[config.mk]
export PLATFORM = asap7
export DESIGN_NAME = rx_byte_buffer_flat
export DESIGN_NICKNAME = d
export VERILOG_FILES = /design/src/rtl/rx_byte_buffer_if.sv /design/src/rtl/rx_byte_buffer.sv /design/src/flat_wrapper.sv
export SDC_FILE = /design/constraint.sdc
export NUM_CORES = 1
export LEC_CHECK = 0
export BUFFER_PORTS_ARGS = -buffer_cell BUFx2_ASAP7_75t_R
export CORE_MARGIN = 1
export CORE_UTILIZATION = 54
export CORNER = BC
export CTS_BUF_LIST = BUFx8_ASAP7_75t_R
export DETAILED_ROUTE_END_ITERATION = 16
export PLACE_DENSITY = 0.8
export SYNTH_ARGS = -nofsm -noshare
export SYNTH_HDL_FRONTEND = slang
export SYNTH_SLANG_ARGS = --single-unit
[constraint.sdc]
# times in ps, capacitances in fF
create_clock -name clk -period 165 [get_ports clk]
set_input_delay 8.25 -clock clk [delete_from_list [all_inputs] [get_ports clk]]
set_output_delay 8.25 -clock clk [all_outputs]
set_load 2 [all_outputs]
[src/rtl/rx_byte_buffer_if.sv]
// rx_byte_buffer_if: handshake bundle for rx_byte_buffer.
//   Decoder side : dec_data, dec_avail, dec_error (towards buffer), dec_read (back)
//   Player side  : out_data, out_valid (towards player), out_ready (back)
//   slave  modport is taken by the buffer, master modport by whoever drives it.
interface rx_byte_buffer_if #(
  parameter int N_PKT = 8
);
  logic [N_PKT-1:0] dec_data;
  logic             dec_avail;
  logic             dec_error;
  logic             dec_read;
  logic [N_PKT-1:0] out_data;
  logic             out_valid;
  logic             out_ready;

  modport slave (
    input  dec_data, dec_avail, dec_error, out_ready,
    output dec_read, out_data, out_valid
  );

  modport master (
    output dec_data, dec_avail, dec_error, out_ready,
    input  dec_read, out_data, out_valid
  );
endinterface

[src/rtl/rx_byte_buffer.sv]
// rx_byte_buffer: drains decoded bytes from the Decoder's avail/read handshake
// into a small first-word-fall-through FIFO and offers them to the player over
// valid/ready. Corrupt bytes and bytes arriving while full are acknowledged and
// dropped (and counted) so the optical link never stalls on a slow player.
// Ports:
//   clk, rst_n   : system clock, asynchronous active-low reset
//   bus          : rx_byte_buffer_if.slave (decoder handshake + output stream)
//   flush        : synchronous FIFO clear (pointers and occupancy only)
//   clr_stats    : synchronous clear of error_ct / overflow_ct
//   count, full  : current occupancy and count == DEPTH
//   error_ct     : bytes dropped because dec_error was set (saturating)
//   overflow_ct  : bytes dropped because the FIFO was full (saturating)
module rx_byte_buffer #(
  parameter int N_PKT = 8,
  parameter int DEPTH = 4,
  parameter int CT_W  = 8
) (
  input  logic                     clk,
  input  logic                     rst_n,
  rx_byte_buffer_if.slave          bus,
  input  logic                     flush,
  input  logic                     clr_stats,
  output logic [$clog2(DEPTH):0]   count,
  output logic                     full,
  output logic [CT_W-1:0]          error_ct,
  output logic [CT_W-1:0]          overflow_ct
);

  localparam int AW = $clog2(DEPTH);
  localparam int CW = AW + 1;
  localparam logic [CW-1:0]   CNT_ONE  = {{(CW-1){1'b0}}, 1'b1};
  localparam logic [CW-1:0]   CNT_FULL = CW'(DEPTH);
  localparam logic [AW-1:0]   PTR_ONE  = {{(AW-1){1'b0}}, 1'b1};
  localparam logic [CT_W-1:0] CT_ONE   = {{(CT_W-1){1'b0}}, 1'b1};
  localparam logic [CT_W-1:0] CT_MAX   = {CT_W{1'b1}};

  typedef enum logic [0:0] {
    S_WAIT = 1'b0,
    S_ACK  = 1'b1
  } state_t;

  state_t           state_r;
  logic             dec_read_r;
  logic [N_PKT-1:0] mem_r [DEPTH];
  logic [AW-1:0]    rd_ptr_r;
  logic [AW-1:0]    wr_ptr_r;
  logic [CW-1:0]    count_r;
  logic [CW-1:0]    count_nxt_s;
  logic             valid_r;
  logic             full_r;
  logic [CT_W-1:0]  error_ct_r;
  logic [CT_W-1:0]  overflow_ct_r;

  logic take_s;
  logic push_s;
  logic pop_s;
  logic err_inc_s;
  logic ovf_inc_s;

  // A byte is taken only on the S_WAIT edge; its fate is decided from that edge's
  // inputs with flush > error > full priority. Full is the pre-edge occupancy,
  // so a same-cycle pop never makes room for the push.
  assign take_s    = (state_r == S_WAIT) && bus.dec_avail;
  assign push_s    = take_s && !flush && !bus.dec_error && !full_r;
  assign err_inc_s = take_s && !flush && bus.dec_error;
  assign ovf_inc_s = take_s && !flush && !bus.dec_error && full_r;
  assign pop_s     = valid_r && bus.out_ready && !flush;

  // Next occupancy: flush wins, otherwise count += push - pop
  always_comb begin
    count_nxt_s = count_r;
    if (flush) begin
      count_nxt_s = {CW{1'b0}};
    end else if (push_s && !pop_s) begin
      count_nxt_s = count_r + CNT_ONE;
    end else if (!push_s && pop_s) begin
      count_nxt_s = count_r - CNT_ONE;
    end else begin
      count_nxt_s = count_r;
    end
  end

  // Intake FSM: one-cycle dec_read per offered byte, then wait for avail to drop
  always_ff @(posedge clk or negedge rst_n) begin
    if (!rst_n) begin
      state_r    <= S_WAIT;
      dec_read_r <= 1'b0;
    end else begin
      case (state_r)
        S_WAIT: begin
          if (bus.dec_avail) begin
            dec_read_r <= 1'b1;
            state_r    <= S_ACK;
          end else begin
            dec_read_r <= 1'b0;
            state_r    <= S_WAIT;
          end
        end
        S_ACK: begin
          dec_read_r <= 1'b0;
          if (!bus.dec_avail) begin
            state_r <= S_WAIT;
          end else begin
            state_r <= S_ACK;
          end
        end
        default: begin
          dec_read_r <= 1'b0;
          state_r    <= S_WAIT;
        end
      endcase
    end
  end

  // FIFO storage; contents are don't-care until written, so no reset
  always_ff @(posedge clk) begin
    if (push_s) begin
      mem_r[wr_ptr_r] <= bus.dec_data;
    end
  end

  // FIFO pointers and occupancy flags, registered from next occupancy
  always_ff @(posedge clk or negedge rst_n) begin
    if (!rst_n) begin
      rd_ptr_r <= {AW{1'b0}};
      wr_ptr_r <= {AW{1'b0}};
      count_r  <= {CW{1'b0}};
      valid_r  <= 1'b0;
      full_r   <= 1'b0;
    end else begin
      if (flush) begin
        rd_ptr_r <= {AW{1'b0}};
        wr_ptr_r <= {AW{1'b0}};
      end else begin
        if (push_s) begin
          wr_ptr_r <= wr_ptr_r + PTR_ONE;
        end
        if (pop_s) begin
          rd_ptr_r <= rd_ptr_r + PTR_ONE;
        end
      end
      count_r <= count_nxt_s;
      valid_r <= (count_nxt_s != {CW{1'b0}});
      full_r  <= (count_nxt_s == CNT_FULL);
    end
  end

  // Saturating drop statistics; clr_stats beats a same-cycle increment
  always_ff @(posedge clk or negedge rst_n) begin
    if (!rst_n) begin
      error_ct_r    <= {CT_W{1'b0}};
      overflow_ct_r <= {CT_W{1'b0}};
    end else if (clr_stats) begin
      error_ct_r    <= {CT_W{1'b0}};
      overflow_ct_r <= {CT_W{1'b0}};
    end else begin
      if (err_inc_s && (error_ct_r != CT_MAX)) begin
        error_ct_r <= error_ct_r + CT_ONE;
      end
      if (ovf_inc_s && (overflow_ct_r != CT_MAX)) begin
        overflow_ct_r <= overflow_ct_r + CT_ONE;
      end
    end
  end

  assign bus.dec_read  = dec_read_r;
  assign bus.out_data  = mem_r[rd_ptr_r];
  assign bus.out_valid = valid_r;
  assign count         = count_r;
  assign full          = full_r;
  assign error_ct      = error_ct_r;
  assign overflow_ct   = overflow_ct_r;

endmodule

[src/flat_wrapper.sv]
// flat-port wrapper written by rule: the top's interface ports become plain ports
module rx_byte_buffer_flat 
#(
  parameter int N_PKT = 8,
  parameter int DEPTH = 4,
  parameter int CT_W  = 8
)
  (clk, rst_n, flush, clr_stats, count, full, error_ct, overflow_ct, bus_dec_data, bus_dec_avail, bus_dec_error, bus_out_ready, bus_dec_read, bus_out_data, bus_out_valid);
  rx_byte_buffer_if #(.N_PKT(N_PKT)) bus_i ();
  input  logic clk;
  input  logic rst_n;
  input  logic flush;
  input  logic clr_stats;
  output logic [$clog2(DEPTH):0] count;
  output logic full;
  output logic [CT_W-1:0] error_ct;
  output logic [CT_W-1:0] overflow_ct;
  input wire logic [$bits(bus_i.dec_data)-1:0] bus_dec_data;
  input wire logic [$bits(bus_i.dec_avail)-1:0] bus_dec_avail;
  input wire logic [$bits(bus_i.dec_error)-1:0] bus_dec_error;
  input wire logic [$bits(bus_i.out_ready)-1:0] bus_out_ready;
  output wire logic [$bits(bus_i.dec_read)-1:0] bus_dec_read;
  output wire logic [$bits(bus_i.out_data)-1:0] bus_out_data;
  output wire logic [$bits(bus_i.out_valid)-1:0] bus_out_valid;
  assign bus_i.dec_data = bus_dec_data;
  assign bus_i.dec_avail = bus_dec_avail;
  assign bus_i.dec_error = bus_dec_error;
  assign bus_i.out_ready = bus_out_ready;
  assign bus_dec_read = bus_i.dec_read;
  assign bus_out_data = bus_i.out_data;
  assign bus_out_valid = bus_i.out_valid;
  rx_byte_buffer #(.N_PKT(N_PKT), .DEPTH(DEPTH), .CT_W(CT_W)) u_core (.clk(clk), .rst_n(rst_n), .bus(bus_i), .flush(flush), .clr_stats(clr_stats), .count(count), .full(full), .error_ct(error_ct), .overflow_ct(overflow_ct));
endmodule
# Word level (Yosys, flattened, before mapping)
# Memory sizes are Yosys's and may differ from the RTL's.
# Index checks and enable logic that the tools add are counted.
# W data, S select, Z words.
[op_classes] addsub=6 eq_ne=3 muxes=15 bitwise=1 n_reduce_logical=22
[ops] operator="$mux W8" n=4
[ops] operator="$add A8 B1 Y8 const B" n=2
[ops] operator="$ne A8 B8 Y1 const B" n=2
[ops] operator="$logic_and A1 B1 Y1" n=12
[ops] operator="$mux W3" n=3
[ops] operator="$mux W2" n=4
[ops] operator="$reduce_bool A2 Y1" n=4
[ops] operator="$logic_not A1 Y1" n=5
[ops] operator="$add A2 B1 Y2 const B" n=2
[ops] operator="$add A3 B1 Y3 const B" n=1
[ops] operator="$eq A3 B3 Y1 const B" n=1
[ops] operator="$mux W1" n=3
[ops] operator="$reduce_bool A3 Y1" n=1
[ops] operator="$sub A3 B1 Y3 const B" n=1
[ops] operator="$pmux W1 S2" n=1
[ops] operator="$not A1 Y1" n=1
[totals] regBits=27 mem_bits_rw=32 in_bits=15 wordCells=57 n_memories=1
[memory_table] name="u_core.mem_r" depth=4 word_bits=8 rd=1 rd_clocked_by_memory_dff=0 wr=1 line_no="rx_byte_buffer.sv:44" rtl="logic [N_PKT-1:0] mem_r [DEPTH];"

# Logic depth before layout (Yosys ltp)
# Gate-level depths: netlist of the first run.
[logic_depth] ltp_word=11 depth_mapped=8 ltp_nobuf=5

# Worst setup path before layout of the first run
# OpenSTA, ideal clock, no wires.
[synth_path] path_type="flip-flop to flip-flop" startpoint="register u_core.error_ct_r[0] (netlist: u_core.error_ct[0])" endpoint="register u_core.error_ct_r[2] (netlist: u_core.error_ct[2])" setup_time_ps=14.6 arrival_time_ps=170.8 required_time_ps=150.4 setup_slack_ps=-20.4 stages_incl_launch_ff=6 n_path_buf=0 synth_period_minus_slack_ps=185.4 cell_sequence="DFFASRHQNx1 OR4x1 OR4x1 AND4x2 XNOR2x2 AND2x2"
[synth_via] elab_chain_cells=3
[synth_lines] element="start, declared" line_no="rx_byte_buffer.sv:51" rtl="logic [CT_W-1:0] error_ct_r;"
[synth_lines] element="start signal, assigned" line_no="rx_byte_buffer.sv:151" rtl="error_ct_r <= {CT_W{1'b0}};"
[synth_lines] element="start signal, assigned" line_no="rx_byte_buffer.sv:154" rtl="error_ct_r <= {CT_W{1'b0}};"
[synth_lines] element="start signal, assigned" line_no="rx_byte_buffer.sv:158" rtl="error_ct_r <= error_ct_r + CT_ONE;"
[synth_lines] element="$add A8 B1 Y8 or $ne A8 B8 Y1 (tied branches)" line_no="rx_byte_buffer.sv:158, rx_byte_buffer.sv:157"
[synth_lines] element="$mux W8 or $logic_and A1 B1 Y1 (tied branches)" line_no="rx_byte_buffer.sv:157" rtl="if (err_inc_s && (error_ct_r != CT_MAX)) begin"
[synth_lines] element="$mux W8 or $reduce_bool A2 Y1 (tied branches)"
# Parallel ways exist; a longest one is shown, timed or not. The select of a mux whose other input is x is not followed.
# A chain may end at the register's enable or synchronous reset.

# Worst setup path after layout of the first run
[layout_path] startpoint="register u_core.rd_ptr_r[1]" endpoint="output port bus_out_data[2]"
[layout_via] elab_chain_cells=1
[layout_lines] element="start, declared" line_no="rx_byte_buffer.sv:45" rtl="logic [AW-1:0] rd_ptr_r;"
[layout_lines] element="start signal, assigned" line_no="rx_byte_buffer.sv:125" rtl="rd_ptr_r <= {AW{1'b0}};"
[layout_lines] element="start signal, assigned" line_no="rx_byte_buffer.sv:132" rtl="rd_ptr_r <= {AW{1'b0}};"
[layout_lines] element="start signal, assigned" line_no="rx_byte_buffer.sv:139" rtl="rd_ptr_r <= rd_ptr_r + PTR_ONE;"
[layout_lines] element="$mem_v2 Z4 W8"
[layout_lines] element="end, declared" line_no="flat_wrapper.sv:23" rtl="output wire logic [$bits(bus_i.out_data)-1:0] bus_out_data;"
# Every way passes these cells.

==> results of run 1 <==
## sequential cells by signal, indices dropped and copies added, names as in the netlist
| register | cells |
|---|---|
| u_core.wr_ptr_r | 2 |
| u_core.bus.out_valid | 1 |
| u_core.rd_ptr_r | 2 |
| u_core.count | 3 |
| u_core.overflow_ct | 8 |
| u_core.error_ct | 8 |
| u_core.full | 1 |
| u_core.mem_r | 32 |
| u_core.bus.dec_read | 1 |
| u_core.state_r | 1 |
## cell usage after synthesis (all sizes together)
cell type  number
AND2            8
AND3           12
AND4           10
AND5            1
AO21           50
AOI21           4
AOI211          1
BUF            15
DFFASRHQN      27
DFFHQN         32
INV            49
NAND2          16
NOR2           35
NOR3            1
OA21            6
OA211          11
OAI21           7
OR2             3
OR3             7
OR4            13
OR5             3
TIEHI           1
XNOR2           7
XOR2            1
## report_power, final
group          internal [mW]  switching (mW)
logic                  0.182           0.130
clock network          0.267           0.232
registers              0.504          0.0465
## layer usage
layer / part of all wire [%] / wire [microns] / GRT usage, %
M7: 0 / 0 / 0
M6: 0 / 0 / 0
M5: 4.1 / 40 / 3.313
M4: 12 / 113 / 3.057
M3: 50 / 481 / 18.93
M2: 34 / 331 / 21.19
## worst min-delay path, cell delays in order
cell	delay, ps
BUFx2	10
BUFx2	11
BUFx2	37
## final timing paths
path                               startpoint  depth (start not counted)  slack (ps)                     to
min in group clk              bus_dec_data[7]                          3         0.9     u_core.mem_r[1][7]
max in group asynchronous               rst_n                          3         141  u_core.overflow_ct[6]
min                                     rst_n                          3         0.4     u_core.error_ct[6]
max reg2reg                    u_core.state_r                          5         -18  u_core.overflow_ct[3]
min reg2reg                u_core.mem_r[3][0]                          2          47     u_core.mem_r[3][0]
max                        u_core.rd_ptr_r[1]                          6         -25        bus_out_data[2]
## through the flow
| stage | total power [mW] | std cells | utilization (%) | hold slack, ps | setup slack (ps) |
|---|---|---|---|---|---|
| after floorplan | 0.7471 | 346 | - | -8.654 | -19.53 |
| after global placement | 0.8170 | 481 | 67.44 | 22.27 | -14.15 |
| after detailed placement | 0.8205 | 481 | 67.44 | 22.41 | -17.08 |
| after CTS | 1.337 | 532 | 75.59 | 0.09334 | -20.88 |
| after global routing | 1.394 | 538 | 77.77 | 0.1401 | -29.03 |
| final | 1.363 | 538 | 77.77 | 0.4144 | -25.06 |
## cell type report
cell class	instances	area [sq um]	area share (%)
sequential	59	19.57	32.68
clock inverter	7	0.5395	0.9011
multi-input combinational	196	21.23	35.46
tie	27	1.181	1.973
tap	64	1.866	3.117
inverter	49	2.289	3.824
timing repair buffer	127	11.62	19.41
clock buffer	9	1.575	2.630
## cell usage in the layout, fill, tap and decap left out, types with 2 or more instances in the layout
cell          n
OAI21x1       7
BUFx6f        9
AND3x4        4
DFFHQNx1     32
OR3x1         6
BUFx3        52
OR4x1        13
OR5x1         3
AOI21x1       4
OA21x2        6
NOR2x1       13
DFFASRHQNx1  27
XNOR2x2       7
AND4x1        8
AND3x1        8
INVx2         7
INVx4         2
AND2x2        8
BUFx12f       5
OA211x2      11
INVx3         2
BUFx2        61
AO21x2        5
OR2x2         3
INVx1        43
BUFx8         9
AND4x2        2
NAND2x2       2
TIEHIx1      27
NAND2x1      14
AO21x1       45
NOR2x2       22
## cells by family after synthesis
group / after synthesis / synth area share (%)
and+or+nand+nor: 109 / 23.76
AOI/OAI and AO/OA: 79 / 18.08
buffers and inverters: 64 / 9.733
DFF: 59 / 45.35
xor gates and xnor gates: 8 / 2.974
other: 1 / 0.1014
## what timing repair did
action | in CTS | in global routing
hold endpoints to repair | 70 | 2
pin swaps | 20 | 12
gates cloned | 4 | 0
endpoints found under the setup margin | 54 | 59
hold buffers | 24 | 1
resized for setup | 29 | 25
setup buffers | 7 | 6
==> qor.csv, run 1 <==
stage;metric;value;unit
synthesis;syn_area_per_cell;0.1348;sq um
sta;Max Freq;5262;MHz
layout;n_diodes;0;
sta;setup_tns;-381.0;ps
pwr;leakage power;40.30;nW
worst_hold_path;HP Class;input pin to asynchronous set/reset pin;
global_routing;gr ovfl total;0;
outcome;failing checks;setup timing;
sta;final worst slack;-25.06;ps
placed_design;Buffers on Ports;44;
clocking;H-tree Lvls;3;
placed_design;placed cell areas;51.92;sq um
critical_path;slowest cell delay on critical path;43;ps
outcome;status;finished with violations;
synthesis;Post-Synthesis Cells;320;
sta;period utilization;115.2;%
flow_run;max-cap check violation count;0;
layout;nets;484;
global_routing;total track usage;9.513;%
global_routing;number of global-route vias before repair;3211;
detailed_routing;Vias per Instance;6.491;
floorplanning;CORE AREA;76.98;sq um
sta;Max transition margin;71.33;%
placed_design;DP HPWL;573.7;microns
detailed_routing;DR DRC count;0;
clocking;Root Buffer;BUFx8;
floorplanning;Initial Utilization;56.04;%
clocking;clock slew at reported path FFs;11;ps
detailed_routing;final antenna-violating net count;0;
critical_path;Critical Path Most Common Cell;BUFx3;
detailed_routing;Initial DRT Pass Iterations;3;
sta;Final Hold Vio Count;0;
synthesis;synthesized area;43.14;sq um
critical_path;crit-path cells;BUFx3 -> BUFx6f -> NAND2x1 -> OA211x2 -> AO21x1 -> BUFx3;
synthesis;Unique masters post-synth;31;
floorplanning;die area;119.6;sq um
sta;RSZ-0062 raised after global routing;true;
sta;post-layout min period;190.1;ps
critical_path;Worst Setup Path Type;flip-flop to output pin;
critical_path;startpoint types;flip-flop;
critical_path;Crit Path Max Fanout;4;
sta;Setup Skew;2.321;ps
critical_path;Worst setup EP type;output pin;
synthesis;top cell type by total area after synthesis;DFFASRHQNx1;
placed_design;Final GP Congestion;0.5395;
global_routing;largest net degree at the start of global routing;28;
layout;area added between synthesis and finish;38.76;%
clocking;worst skew pair latency;40;ps
pwr;PwrDens;22770;nW/um^2
floorplanning;die height;10.94;microns
sta;final setup vio count;51;
clocking;Sink Count;59;
detailed_routing;DR WL/cell;1.797;microns
floorplanning;Top Ports;45;
clocking;Bufs on Longest Clock Path;2;
sta;Tightest Pin Transition;91.74;ps
detailed_routing;DRT iter0 DRCs;59;
critical_path;Critical Path RT;157;ps
pwr;VDD IR max;6.362;mV
sta;fin. max-slew vios;0;
global_routing;global-route wire length before repair;1483;microns
synthesis;register area share after synthesis;45.35;%
critical_path;slowest stage cell, crit path;DFFASRHQNx1;
layout;layout cell share with drive strength beyond 1;46.84;%
synthesis;largest cells by area after synthesis;DFFASRHQNx1 (24%), DFFHQNx1 (22%), AO21x1 (9.1%), NOR2x1 (7.1%), INVx1 (4.8%);
layout;Layout Cell Area excl Fill;59.87;sq um
layout;fill count;311;
floorplanning;die width;10.94;microns
synthesis;YS warnings;1;
detailed_routing;final wirelength;967;microns
critical_path;worst path bufs/invs;3;
synthesis;top cell type's share of synthesized area;23.72;%
floorplanning;Site Rows;32;
synthesis;Seq cells post-synth;59;
critical_path;worst endpoint data arrival time;182;ps
critical_path;CP delay by family, top;buffers and inverters;
clocking;Inserted Clock Buffers;9;
clocking;CTS tree;built;
detailed_routing;vias after detailed routing;3492;
(Power assumes the default switching activity.)
==> inputs of run 2 (changes only) <==
--- a/config.mk
+++ b/config.mk
@@ -5,13 +5,13 @@
 export SDC_FILE = /design/constraint.sdc
 export NUM_CORES = 1
 export LEC_CHECK = 0
+export ABC_AREA = 1
 export BUFFER_PORTS_ARGS = -buffer_cell BUFx2_ASAP7_75t_R
 export CORE_MARGIN = 1
-export CORE_UTILIZATION = 54
+export CORE_UTILIZATION = 25
 export CORNER = BC
 export CTS_BUF_LIST = BUFx8_ASAP7_75t_R
 export DETAILED_ROUTE_END_ITERATION = 16
-export PLACE_DENSITY = 0.8
 export SYNTH_ARGS = -nofsm -noshare
 export SYNTH_HDL_FRONTEND = slang
 export SYNTH_SLANG_ARGS = --single-unit
==> run 2 against run 1 <==
Effect of this change: the run still ends with setup timing unresolved; non-clock buffer count fell by 1; worst hold slack improved by 2.2 ps; final cell count grew 12%; die area is 110% higher; critical path depth stayed put; total power is 3.3% higher; worst setup slack improved by 3.8 ps.
==> qor.csv, run 2 <==
stage;metric;value;unit;change
outcome;status;finished with violations;;
outcome;failing checks;setup timing;;
detailed_routing;WL M2;400;microns;+21%
sta;final setup vio count;62;;+22%
sta;Setup Skew;2.109;ps;-0.2121 ps
critical_path;worst endpoint data arrival time;178;ps;-4 ps
critical_path;R2R Setup Slk;-20;ps;-3 ps
detailed_routing;Vias per Instance;5.633;;-13%
pwr;leakage power;41.55;nW;+3.1%
synthesis;syn_area_per_cell;0.1343;sq um;-0.42%
sta;hold_ws;2.663;ps;+2.249 ps
layout;commonest non-fill, non-tap cells in the layout;BUFx2 (62), AO21x1 (53), BUFx3 (49);;
critical_path;Worst setup EP type;output pin;;
placed_design;DP HPWL;657;microns;+15%
critical_path;reg2reg end;u_core.bus.out_valid;;
clocking;Root Buffer;BUFx8;;
synthesis;YS warnings;1;;unchanged
global_routing;global-route wire length before repair;1580;microns;+6.5%
synthesis;ys flop type;DFFHQNx1;;
detailed_routing;vias after detailed routing;3408;;-2.4%
clocking;Bufs on Longest Clock Path;2;;unchanged
synthesis;Seq cells post-synth;59;;unchanged
synthesis;dominant cell by count in the synthesized netlist;AO21x1;;
sta;setup_tns;-782.2;ps;-401.2 ps
clocking;Inserted Clock Buffers;9;;unchanged
detailed_routing;DR DRC count;0;;unchanged
synthesis;register area share after synthesis;41.52;%;-3.8 points
sta;Tightest Pin Transition;94.87;ps;+3.129 ps
worst_hold_path;HP Class;input pin to flip-flop;;
critical_path;slowest cell delay on critical path;49;ps;+6 ps
layout;fin cells;605;;+12%
clocking;CTS tree;built;;
synthesis;Post-Synthesis Cells;351;;+9.7%
pwr;PwrDens;21740;nW/um^2;-4.5%
detailed_routing;final wirelength;968;microns;+0.10%
clocking;H-tree Lvls;3;;unchanged
synthesis;top cell type's share of synthesized area;21.72;%;-2.0 points
floorplanning;die height;15.73;microns;+44%
layout;commonest non-fill, non-tap cell in the layout;BUFx2;;
sta;period utilization;112.9;%;-2.3 points
synthesis;synthesized area;47.12;sq um;+9.2%
synthesis;Unique masters post-synth;27;;-13%
detailed_routing;routed wl M3;459;microns;-4.6%
floorplanning;Initial Utilization;25.55;%;-30 points
layout;Largest register FFs;32;;unchanged
detailed_routing;Initial DRT Pass Iterations;3;;unchanged
floorplanning;Top Ports;45;;unchanged
placed_design;placed cells;547;;+14%
sta;post-layout min period;186.3;ps;-3.802 ps
sta;RSZ-0062 raised after global routing;true;;
detailed_routing;DRT iter0 DRCs;93;;+58%
detailed_routing;DR WL/cell;1.600;microns;-11%
layout;layout cell share with drive strength beyond 1;43.37;%;-3.5 points
synthesis;top cells by count, synth;AO21x1 (53), NOR2x1 (51), INVx1 (41);;
critical_path;Critical Path Most Common Cell;AO21x1;;
global_routing;number of global-route vias before repair;3372;;+5.0%
clocking;worst skew pair latency;40;ps;about the same
global_routing;gr ovfl total;0;;unchanged
sta;Max transition margin;70.35;%;-0.98 points
sta;Max Freq;5369;MHz;+2.0%
floorplanning;Site Rows;50;;+56%
critical_path;crit-path cells;INVx2 -> BUFx6f -> AO21x1 -> AO21x1 -> NAND2x1 -> BUFx3;;
layout;nets;515;;+6.4%
critical_path;startpoint types;flip-flop;;
clocking;Sink Count;59;;unchanged
floorplanning;CORE AREA;184.4;sq um;+140%
sta;fin. max-slew vios;0;;unchanged
placed_design;Final GP Congestion;0.5276;;-2.2%
critical_path;crit path to;bus_out_data[3];;
placed_design;Buffers on Ports;44;;unchanged
pwr;Tot Pwr;1.409;mW;+3.3%
critical_path;reg2reg start;u_core.state_r;;
critical_path;Crit Path Max Fanout;8;;+4
critical_path;Critical path origin;u_core.rd_ptr_r[0];;
floorplanning;die area;247.4;sq um;+110%
synthesis;largest cells by area after synthesis;DFFASRHQNx1 (22%), DFFHQNx1 (20%), AO21x1 (9.8%), NOR2x1 (9.5%), NAND2x1 (6.3%);;
detailed_routing;M4 WL post-DR;78;microns;-31%
critical_path;R2R depth;9;;+4
pwr;VDD IR max;6.842;mV;+7.5%
critical_path;slowest stage cell, crit path;DFFASRHQNx1;;
detailed_routing;final antenna-violating net count;0;;unchanged
synthesis;top cell type by total area after synthesis;DFFASRHQNx1;;
global_routing;total track usage;5.001;%;-4.5 points
sta;Final Hold Vio Count;0;;unchanged
layout;area added between synthesis and finish;37.47;%;
sta;final worst slack;-21.25;ps;+3.802 ps
clocking;clock slew at reported path FFs;12;ps;about the same
layout;n_diodes;0;;unchanged
flow_run;max-cap check violation count;0;;unchanged
critical_path;Critical Path RT;157;ps;about the same
critical_path;Worst Setup Path Type;flip-flop to output pin;;
layout;most flop-heavy register;u_core.mem_r;;
global_routing;largest net degree at the start of global routing;28;;unchanged
synthesis;fraction of registers with async set or reset after synthesis;45.76;%;unchanged
floorplanning;die width;15.73;microns;+44%
## run 2: report_power, final
group	switching, mW	internal [mW]
clock	0.254	0.274
combinational	0.154	0.179
sequential	0.0390	0.508
total	0.447	0.962
## run 2: logic make-up (layout without fill, tap and decap cells)
| logic type | Yosys count | in the layout | synth area share, % |
|---|---|---|---|
| AO/OA/AOI/OAI | 109 | 109 | 23.48 |
| XOR/XNOR | 2 | 2 | 0.6807 |
| buffers and inverters | 63 | 190 | 9.220 |
| flip-flops | 59 | 59 | 41.52 |
| other | 1 | 27 | 0.09282 |
| AND/OR/NAND/NOR | 117 | 118 | 25.00 |
## run 2: layout make-up
type                       count  area (sq um)
clock buffer                   9         1.575
clock inverter                 7        0.6415
fill                         853         119.7
inverter                      48         2.304
multi-input combinational    229         25.31
sequential                    59         19.57
tap                          100         2.916
tie                           27         1.181
timing repair buffer         126         11.28
## run 2: worst min-delay path by stage
stage | to | cells past startpoint | from
after floorplan | u_core.bus.dec_read | 0 | rst_n
after detailed placement | u_core.state_r | 1 | bus_dec_avail
final | u_core.rd_ptr_r[1] | 4 | bus_out_ready
after CTS | u_core.rd_ptr_r[1] | 4 | bus_out_ready
after global routing | u_core.rd_ptr_r[1] | 4 | bus_out_ready
after global placement | u_core.state_r | 1 | bus_dec_avail
## run 2: worst max-delay path, delay by kind of cell (launching register included)
kind / cells / cell delay [ps]
AO/OA/AOI/OAI: 2 / 33
buffers and inverters: 3 / 44
AND/OR/NAND/NOR: 1 / 10
flip-flops: 1 / 49
## run 2: stage by stage
| step | setup slack (ps) | instance area, sq um | util [%] |
|---|---|---|---|
| after floorplan | -23.35 | 48.71 | - |
| after global placement | -13.81 | 56.56 | 30.66 |
| after detailed placement | -18.22 | 56.56 | 30.66 |
| after CTS | -21.28 | 63.63 | 34.50 |
| after global routing | -28.02 | 64.78 | 35.12 |
| final | -21.25 | 64.78 | 35.12 |
## run 2: metal layers
metal  GRT usage, %  up-vias  part of all wire [%]
M1                -     1389                     -
M7                0        -                     0
M5            1.477        2                   3.0
M6                0        0                     0
M2            10.91     1868                    41
M4            2.379       30                   8.1
M3            9.704      119                    47
## run 2: timing repair
item,in CTS,in global routing
setup buffers,8,6
pin swaps,13,12
gates resized for setup,43,12
hold buffers,24,0
endpoints found under the setup margin,61,63
cloned,5,0
endpoints found under the hold margin,66,0
==> inputs of run 3 (changes only) <==
--- a/config.mk
+++ b/config.mk
@@ -10,7 +10,7 @@
 export CORE_MARGIN = 1
 export CORE_UTILIZATION = 25
 export CORNER = BC
-export CTS_BUF_LIST = BUFx8_ASAP7_75t_R
+export CTS_BUF_LIST = BUFx4_ASAP7_75t_R BUFx8_ASAP7_75t_R
 export DETAILED_ROUTE_END_ITERATION = 16
 export SYNTH_ARGS = -nofsm -noshare
 export SYNTH_HDL_FRONTEND = slang
==> run 3 against run 2 <==
Effect of this change: the run still ends with setup timing unresolved; largest cell class unchanged; final cell count is 2.6% higher; worst setup slack worse by 7.0 ps; register-to-register slack hardly changed; via count is 2.3% higher; core utilization is 0.079 points higher; critical endpoint unchanged.
==> qor.csv, run 3 (same netlist as run 2, synthesis figures left out) <==
stage;metric;value;unit;change
floorplanning;die area;247.4;sq um;unchanged
clocking;H-tree Lvls;3;;unchanged
sta;Final Hold Vio Count;0;;unchanged
detailed_routing;DRT iter0 DRCs;83;;-11%
flow_run;max-cap check violation count;0;;unchanged
critical_path;Worst setup EP type;output pin;;
layout;Layout Cell Area excl Fill;64.92;sq um;+0.23%
sta;Max transition margin;70.38;%;about the same
global_routing;global-route wire length before repair;1605;microns;+1.6%
detailed_routing;DR DRC count;0;;unchanged
global_routing;total track usage;5.058;%;+0.057 points
clocking;Bufs on Longest Clock Path;2;;unchanged
placed_design;Place WS;-18.22;ps;unchanged
layout;commonest non-fill, non-tap cells in the layout;BUFx2 (74), AO21x1 (53), BUFx3 (53);;
critical_path;reg2reg start;u_core.state_r;;
worst_hold_path;HP Class;input pin to flip-flop;;
clocking;clock slew at reported path FFs;17;ps;+6 ps
layout;nets;531;;+3.1%
layout;n_diodes;0;;unchanged
critical_path;Critical path origin;u_core.rd_ptr_r[0];;
global_routing;gr ovfl total;0;;unchanged
floorplanning;die width;15.73;microns;unchanged
detailed_routing;final wirelength;979;microns;+1.1%
placed_design;placed cell areas;56.56;sq um;unchanged
layout;Largest register FFs;32;;unchanged
outcome;failing checks;setup timing;;
floorplanning;Initial Utilization;25.55;%;unchanged
sta;period utilization;117.1;%;+4.3 points
outcome;status;finished with violations;;
clocking;CTS tree;built;;
clocking;Root Buffer;BUFx4;;
floorplanning;Site Rows;50;;unchanged
detailed_routing;Initial DRT Pass Iterations;3;;unchanged
detailed_routing;final antenna-violating net count;0;;unchanged
critical_path;Critical Path RT;157;ps;about the same
pwr;VDD IR max;5.286;mV;-23%
detailed_routing;Vias per Instance;5.617;;-0.29%
floorplanning;die height;15.73;microns;unchanged
sta;Tightest Pin Transition;94.80;ps;-0.07443 ps
clocking;Sink Count;59;;unchanged
critical_path;worst endpoint data arrival time;185;ps;+7 ps
sta;final setup vio count;62;;unchanged
sta;Setup Skew;2.591;ps;+0.4824 ps
layout;most flop-heavy register;u_core.mem_r;;
placed_design;Final GP Congestion;0.5276;;unchanged
critical_path;Crit Path Max Fanout;8;;unchanged
layout;layout cell share with drive strength beyond 1;44.53;%;+1.2 points
critical_path;startpoint types;flip-flop;;
global_routing;largest net degree at the start of global routing;28;;unchanged
sta;fin. max-slew vios;0;;unchanged
global_routing;number of global-route vias before repair;3404;;+0.95%
layout;commonest non-fill, non-tap cell in the layout;BUFx2;;
detailed_routing;vias after detailed routing;3488;;+2.3%
clocking;Inserted Clock Buffers;9;;unchanged
sta;post-layout min period;193.3;ps;+7.015 ps
floorplanning;CORE AREA;184.4;sq um;unchanged
sta;Max Freq;5174;MHz;-3.6%
critical_path;Worst Setup Path Type;flip-flop to output pin;;
pwr;leakage power;40.87;nW;-1.6%
layout;area added between synthesis and finish;37.78;%;
placed_design;Buffers on Ports;44;;unchanged
sta;final worst slack;-28.27;ps;-7.015 ps
clocking;worst skew pair latency;47;ps;+7 ps
sta;RSZ-0062 raised after global routing;true;;
layout;fill count;869;;+1.9%
detailed_routing;DR WL/cell;1.576;microns;-1.5%
placed_design;DP HPWL;657;microns;unchanged
pwr;PwrDens;19830;nW/um^2;-8.8%
floorplanning;Top Ports;45;;unchanged
worst_hold_path;min-delay src;bus_dec_error;;
run 3: what timing repair did:
item,CTS,global route
hold buffers,35,2
resized for setup,37,10
setup buffers,8,8
cloned,5,0
hold endpoints to repair,70,2
pin swaps,16,18
setup endpoints to repair,61,64
run 3: worst paths after layout:
check / endpoint / slack [ps] / cells after the start
max: bus_out_data[3] / -28 / 6
min: u_core.wr_ptr_r[0] / 5 / 4
max reg2reg: u_core.bus.out_valid / -21 / 9
min reg2reg: u_core.mem_r[0][7] / 45 / 2
max in group asynchronous: u_core.error_ct[4] / 135 / 4
min in group asynchronous: u_core.count[0] / 8 / 4
run 3: layer usage:
metal | wire (microns) | share of wire [%] | vias up | track usage [%]
M7 | 0 | 0 | - | 0
M2 | 397 | 41 | 1900 | 11.17
M5 | 25 | 2.6 | 0 | 1.394
M6 | 0 | 0 | 0 | 0
M4 | 81 | 8.3 | 27 | 2.267
M1 | - | - | 1420 | -
M3 | 475 | 49 | 141 | 9.876
run 3: worst max-delay path, cell delays in order, from the launching register on:
cell         delay [ps]
DFFASRHQNx1          50
INVx2                12
BUFx6f               17
AO21x1               16
AO21x1               17
NAND2x1              10
BUFx3                15
run 3: through the flow:
stage / hold slack [ps] / setup TNS (ps) / std cells / power, mW / utilization (%)
2_1_floorplan: -8.654 / -589.6 / 377 / 0.7794 / -
3_3_place_gp: 12.86 / -463.7 / 547 / 0.8492 / 30.66
3_5_place_dp: 12.78 / -586.0 / 547 / 0.8508 / 30.66
4_1_cts: 1.230 / -808.0 / 611 / 1.285 / 34.44
5_1_grt: 4.310 / -1311 / 621 / 1.332 / 35.20
6_report: 4.934 / -860.7 / 621 / 1.287 / 35.20
run 3: power by group:
group          total (mW)  switching, mW  internal, mW
sequential          0.544         0.0380         0.506
clock               0.401          0.242         0.159
combinational       0.342          0.157         0.185
run 3: area by class of cell:
| class | instances | area, sq um | share of cell area, % |
|---|---|---|---|
| multi-input combinational | 229 | 24.99 | 38.49 |
| sequential | 59 | 19.57 | 30.14 |
| timing repair buffer | 142 | 12.38 | 19.07 |
| tap | 100 | 2.916 | 4.491 |
| inverter | 48 | 2.333 | 3.593 |
| tie | 27 | 1.181 | 1.819 |
| clock buffer | 9 | 0.9185 | 1.415 |
| clock inverter | 7 | 0.6415 | 0.9881 |
